## config.mk

```make
export PLATFORM = asap7
export DESIGN_NAME = alu_dot_sequencer
export DESIGN_NICKNAME = d
export VERILOG_FILES = /design/src/rtl/alu_dot_sequencer.sv
export SDC_FILE = /design/constraint.sdc
export NUM_CORES = 1
export LEC_CHECK = 0
export BUFFER_PORTS_ARGS = -buffer_cell BUFx2_ASAP7_75t_R
export CAP_MARGIN = 0
export CORE_ASPECT_RATIO = 1.2
export CORE_MARGIN = 1.2
export CORE_UTILIZATION = 35
export CORNER = BC
export CTS_CLUSTER_SIZE = 40
export DETAILED_ROUTE_END_ITERATION = 10
export HOLD_SLACK_MARGIN = 10.0
export SLEW_MARGIN = 0
export SYNTH_ARGS = -nofsm -noshare
export SYNTH_HDL_FRONTEND = slang
export SYNTH_SLANG_ARGS = --single-unit
```

## constraint.sdc

```tcl
# times in ps, capacitances in fF
create_clock -name clk -period 360 [get_ports clk]
set_clock_uncertainty 10 [all_clocks]
set_input_delay 18 -clock clk [delete_from_list [all_inputs] [get_ports clk]]
set_output_delay 18 -clock clk [all_outputs]
set_load 5 [all_outputs]
```

## src/rtl/alu_dot_sequencer.sv

```systemverilog
// Coprocessor that sequences the shared ALU to compute a packed int8 dot product
// over two word vectors read from a 1-cycle-latency memory.
//
// state   | meaning
// --------+------------------------------------------------------------
// S_IDLE  | waiting for start; parameters captured on accept
// S_RD_A  | read A[idx]
// S_RD_B  | read B[idx]; A[idx] arrives and is latched
// S_MAC   | B[idx] arrives; 4-lane signed MAC of A and B into prod
// S_ACC   | acc += prod; advance idx or finish
// S_RELU  | clamp negative final sum to zero
// S_DONE  | one-cycle done pulse
module alu_dot_sequencer #(
  parameter int LEN_W       = 16,
  parameter int ADDR_STRIDE = 4
) (
  input  logic             clk,
  input  logic             reset_n,
  input  logic             start,
  input  logic             abort,
  input  logic [31:0]      base_a,
  input  logic [31:0]      base_b,
  input  logic [LEN_W-1:0] len,
  input  logic             relu_en,
  output logic             mem_ren,
  output logic [31:0]      mem_addr,
  input  logic [31:0]      mem_rdata,
  output logic [31:0]      alu_in1,
  output logic [31:0]      alu_in2,
  output logic [4:0]       alu_ctl,
  output logic             alu_sign,
  input  logic [31:0]      alu_out,
  output logic             busy,
  output logic             done,
  output logic [31:0]      result
);

  localparam logic [4:0] OP_MAC  = 5'b11011;
  localparam logic [4:0] OP_ADD  = 5'b00010;
  localparam logic [4:0] OP_RELU = 5'b11100;

  typedef enum logic [2:0] {
    S_IDLE, S_RD_A, S_RD_B, S_MAC, S_ACC, S_RELU, S_DONE
  } state_t;

  state_t state_q, state_d;

  logic [31:0]      base_a_q, base_b_q;
  logic [LEN_W-1:0] len_q;
  logic             relu_q;
  logic [31:0]      acc, prod, a_reg;
  logic [LEN_W-1:0] idx;
  logic [31:0]      offset;
  logic             last_elem;

  assign offset    = 32'(idx) * 32'(ADDR_STRIDE);
  assign last_elem = (idx == len_q - LEN_W'(1));
  assign busy      = (state_q != S_IDLE);

  always_comb begin
    state_d  = state_q;
    mem_ren  = 1'b0;
    mem_addr = '0;
    alu_in1  = '0;
    alu_in2  = '0;
    alu_ctl  = '0;
    alu_sign = 1'b0;
    done     = 1'b0;
    case (state_q)
      S_IDLE: begin
        if (start) state_d = (len == '0) ? S_DONE : S_RD_A;
      end
      S_RD_A: begin
        mem_ren  = 1'b1;
        mem_addr = base_a_q + offset;
        state_d  = S_RD_B;
      end
      S_RD_B: begin
        mem_ren  = 1'b1;
        mem_addr = base_b_q + offset;
        state_d  = S_MAC;
      end
      S_MAC: begin
        alu_in1 = a_reg;
        alu_in2 = mem_rdata;
        alu_ctl = OP_MAC;
        state_d = S_ACC;
      end
      S_ACC: begin
        alu_in1 = acc;
        alu_in2 = prod;
        alu_ctl = OP_ADD;
        if (last_elem) state_d = relu_q ? S_RELU : S_DONE;
        else           state_d = S_RD_A;
      end
      S_RELU: begin
        alu_in2 = acc;
        alu_ctl = OP_RELU;
        state_d = S_DONE;
      end
      S_DONE: begin
        done    = 1'b1;
        state_d = S_IDLE;
      end
      default: state_d = S_IDLE;
    endcase
    if (abort) state_d = S_IDLE;
  end

  // abort freezes every datapath register so result keeps its previous value
  always_ff @(posedge clk or negedge reset_n) begin
    if (!reset_n) begin
      state_q  <= S_IDLE;
      base_a_q <= '0;
      base_b_q <= '0;
      len_q    <= '0;
      relu_q   <= 1'b0;
      acc      <= '0;
      prod     <= '0;
      a_reg    <= '0;
      idx      <= '0;
      result   <= '0;
    end else begin
      state_q <= state_d;
      if (!abort) begin
        case (state_q)
          S_IDLE: begin
            if (start) begin
              base_a_q <= base_a;
              base_b_q <= base_b;
              len_q    <= len;
              relu_q   <= relu_en;
              acc      <= '0;
              idx      <= '0;
              if (len == '0) result <= '0;
            end
          end
          S_RD_B: a_reg <= mem_rdata;
          S_MAC:  prod  <= alu_out;
          S_ACC: begin
            acc <= alu_out;
            idx <= idx + LEN_W'(1);
            if (last_elem && !relu_q) result <= alu_out;
          end
          S_RELU: result <= alu_out;
          default: ;
        endcase
      end
    end
  end

endmodule

```

==> run_results.csv <==
group,metric,value,unit
status,status,"complete, but fails checks",
status,violations,"setup timing",
synth,ys_seq_area_frac,0.426,
clock_network,insertion_delay,67,ps
synth,synth_xor_area_frac,0.0364,
global_route,first_global_vias,17000,
floorplanning,rows,97,
place,place_area,242,µm²
critical_path,max_stage_delay,51,ps
critical_path,cp_cell_sequence,"INVx2 > BUFx3 > OR3x2 > AO21x1 > BUFx3 > OR4x1 > OR4x1 > OA211x2 > OA21x2 > XNOR2x2 > AND2x2 > BUFx6f",
critical_path,worstPathRequired,332,ps
routing,antenna_left,0,
global_route,grt_overflow_total,0,
job,drv_cap,0,
clock_network,clockBufferDepth,3,
final_layout,final_area,307,µm²
place,gp_congestion,0.581,
global_route,gr-usage-all-layers,0.101,
place,pre_cts_slack,-8.94,ps
critical_path,cp_slowest_cell,"DFFASRHQNx1",
final_layout,drive_above_1_share,0.517,
routing,totalWireLength,6630,µm
routing,wl_per_cell,2.26,µm
synth,yosysWarningCount,1,
clock_network,ctsHtreeMaxLevel,1,
critical_path,arrival,393,ps
synth,synthCells,1438,
critical_path,worstPathMaxFanout,7,
global_route,grt_pass1_wl,9210,µm
sta,setup_slack,-61.0,ps
final_layout,diodes,0,
clock_network,cts_sinks,228,
clock_network,clkTransAtPathRegs,17,ps
clock_network,tritoncts,"done",
synth,synth_fa_ha_area_frac,0.00295,
sta,fmax,2380,MHz
synth,yosys.area_share.simple,0.239,
routing,drt_pre_antenna_iters,4,
sta,tns,-1122,ps
floorplanning,start_util,0.353,
routing,drc,0,
power_and_ir_drop,powerDensity,11800,mW/mm²
sta,setup_viol,25,
sta,slew_headroom,0.354,
min_path,hp-class,"input pin to flip-flop",
synth,synth_area,203,µm²
synth,avgSynthCellArea,0.141,µm²
sta,fin_crit_sh,1.17,
routing,vias,19600,
routing,m4_length,767,µm
sta,period_needed,421,ps
global_route,grt_max_degree,73,
synth,synth_compound_area_frac,0.229,
floorplanning,fp.coreArea,574,µm²
floorplanning,io_pins,286,
floorplanning,die_w,24.4,µm
final_layout,area_growth,51.4,%
place,numPortBuffers,284,
sta,rsz0062_at_grt,"yes",
place,hpwl,4240,µm
final_layout,fillers,2681,
clock_network,cts_made_buffers,15,
floorplanning,dieArea,701,µm²
final_layout,regArea,86.4,µm²
synth,yosysUniqueCellTypes,40,
sta,hold_viol_final,0,
critical_path,critical_path_class,"flip-flop to output pin",
critical_path,critical_path.startpoint_type,"flip-flop",
final_layout,nNetsFinal,2884,
critical_path,cp-end-kind,"output pin",
clock_network,clockRootBuffer,"BUFx8",
routing,m3_length,3440,µm
routing,vias_per_cell,6.67,
synth,synth_comb_area_leader,"simple AND/OR/NAND/NOR gates",
final_layout,multi_input_area,104,µm²
synth,ys_seq_elements,228,
sta,final_max_slew_viol_count,0,
sta,tightest_slew,207,ps
power_and_ir_drop,p_leak,171,nW
routing,drt-initial-drc-count,442,
floorplanning,die_h,28.8,µm
power_and_ir_drop,ir_drop,7.76,mV
routing,wl_m2,2220,µm
==> final cells by class <==
cell class	instances	area share
clock buffers	21	0.0174
multi-input cells	985	0.339
tie cells	229	0.0326
inverters	105	0.0153
clock inverters	3	0.00190
repair buffers	1170	0.294
flip-flops and latches	228	0.282
well taps	194	0.0184
==> cell usage after synthesis (all sizes together) <==
cell	n	area share
FA	1	0.0010
OA22	1	0.00072
NAND3	3	0.0024
NOR2	160	0.069
AND2	67	0.029
AOI211	3	0.0026
AOI22	1	0.00072
OR2	29	0.013
AO31	3	0.0035
OR5	11	0.0063
TIELO	1	0.00022
AOI21	12	0.0069
OA31	25	0.027
AO211	6	0.0069
BUF	118	0.043
AO22	33	0.021
AND3	60	0.026
AND4	21	0.011
OR4	27	0.014
OAI21	19	0.011
OA211	8	0.0046
XNOR2	25	0.020
AO32	34	0.020
MAJ	3	0.0019
NAND2	83	0.036
TIEHI	1	0.00022
XOR2	21	0.017
OA21	20	0.010
AND5	30	0.017
DFFASRHQN	228	0.43
OR3	35	0.015
OAI22	34	0.024
AO21	208	0.090
NOR3	2	0.0016
INV	105	0.023
==> metrics by stage <==
step                      hold slack (ps)  power [W]   util  instances
after floorplan                     -8.90    0.00220      -       1665
after global placement               22.8    0.00246  0.421       2138
after detailed placement             22.9    0.00247  0.421       2138
after CTS                           -43.2    0.00351  0.493       2614
after global routing                 11.4    0.00372  0.535       2935
final                                12.3    0.00361  0.535       2935
==> critical path: cells and delay by family, from the launching register on <==
| family | cells | cell delay, ps |
|---|---|---|
| compound gates | 3 | 75 |
| buf+inv | 4 | 65 |
| simple gates | 4 | 105 |
| flops | 1 | 51 |
| xor+xnor | 1 | 25 |
==> worst paths after layout <==
kind	startpoint	endpoint	slack [ps]	cells after the start
setup / recovery	state_q[0]$_DFFE_PN0P_	mem_addr[21]	-61	12
hold / removal	relu_en	relu_q$_DFFE_PN0P_	12	7
setup reg to reg	state_q[2]$_DFFE_PN0P_	idx[15]$_DFFE_PN0P_	12	11
hold reg to reg	result[2]$_DFFE_PN0P_	result[2]$_DFFE_PN0P_	38	2
max in group asynchronous	reset_n	acc[6]$_DFFE_PN0P_	246	6
min in group asynchronous	reset_n	acc[29]$_DFFE_PN0P_	15	6
==> cells in the final DEF (no fill, tap or decap), drive strengths merged, types with 34 or more instances in the layout <==
cell          n
OAI22        34
NAND2        83
AND3         60
AO21        208
AND2         67
TIEHI       228
AO32         34
OR3          35
DFFASRHQN   228
INV         107
NOR2        160
BUF        1191
==> power by group <==
group	switching [W]	internal, W
logic	0.000670	0.000855
clock network	0.000365	0.000419
registers	0.000209	0.00110
==> per-layer routing <==
metal | share of wire | vias to the layer above | track usage
M1 | - | 7366 | -
M2 | 0.33 | 10700 | 0.227
M3 | 0.52 | 1350 | 0.215
M4 | 0.12 | 160 | 0.0292
M5 | 0.030 | 0 | 0.0222
M6 | 0 | 0 | 0
M7 | 0 | - | 0
==> timing repair <==
item / in CTS / in global routing
gates resized for setup: 62 / 23
hold endpoints to repair: 268 / 217
setup endpoints to repair: 64 / 62
setup buffers: 14 / 6
hold buffers: 438 / 316
pin swaps: 23 / 32
==> cells by family (layout without fill, tap and decap cells) <==
family          Yosys count  count (layout)
buf+inv                 223            1299
flops                   228             228
fa+ha+maj                 4               4
compound gates          407             407
other cells               2             229
xor+xnor                 46              46
simple gates            528             528
(Power assumes the default switching activity.)
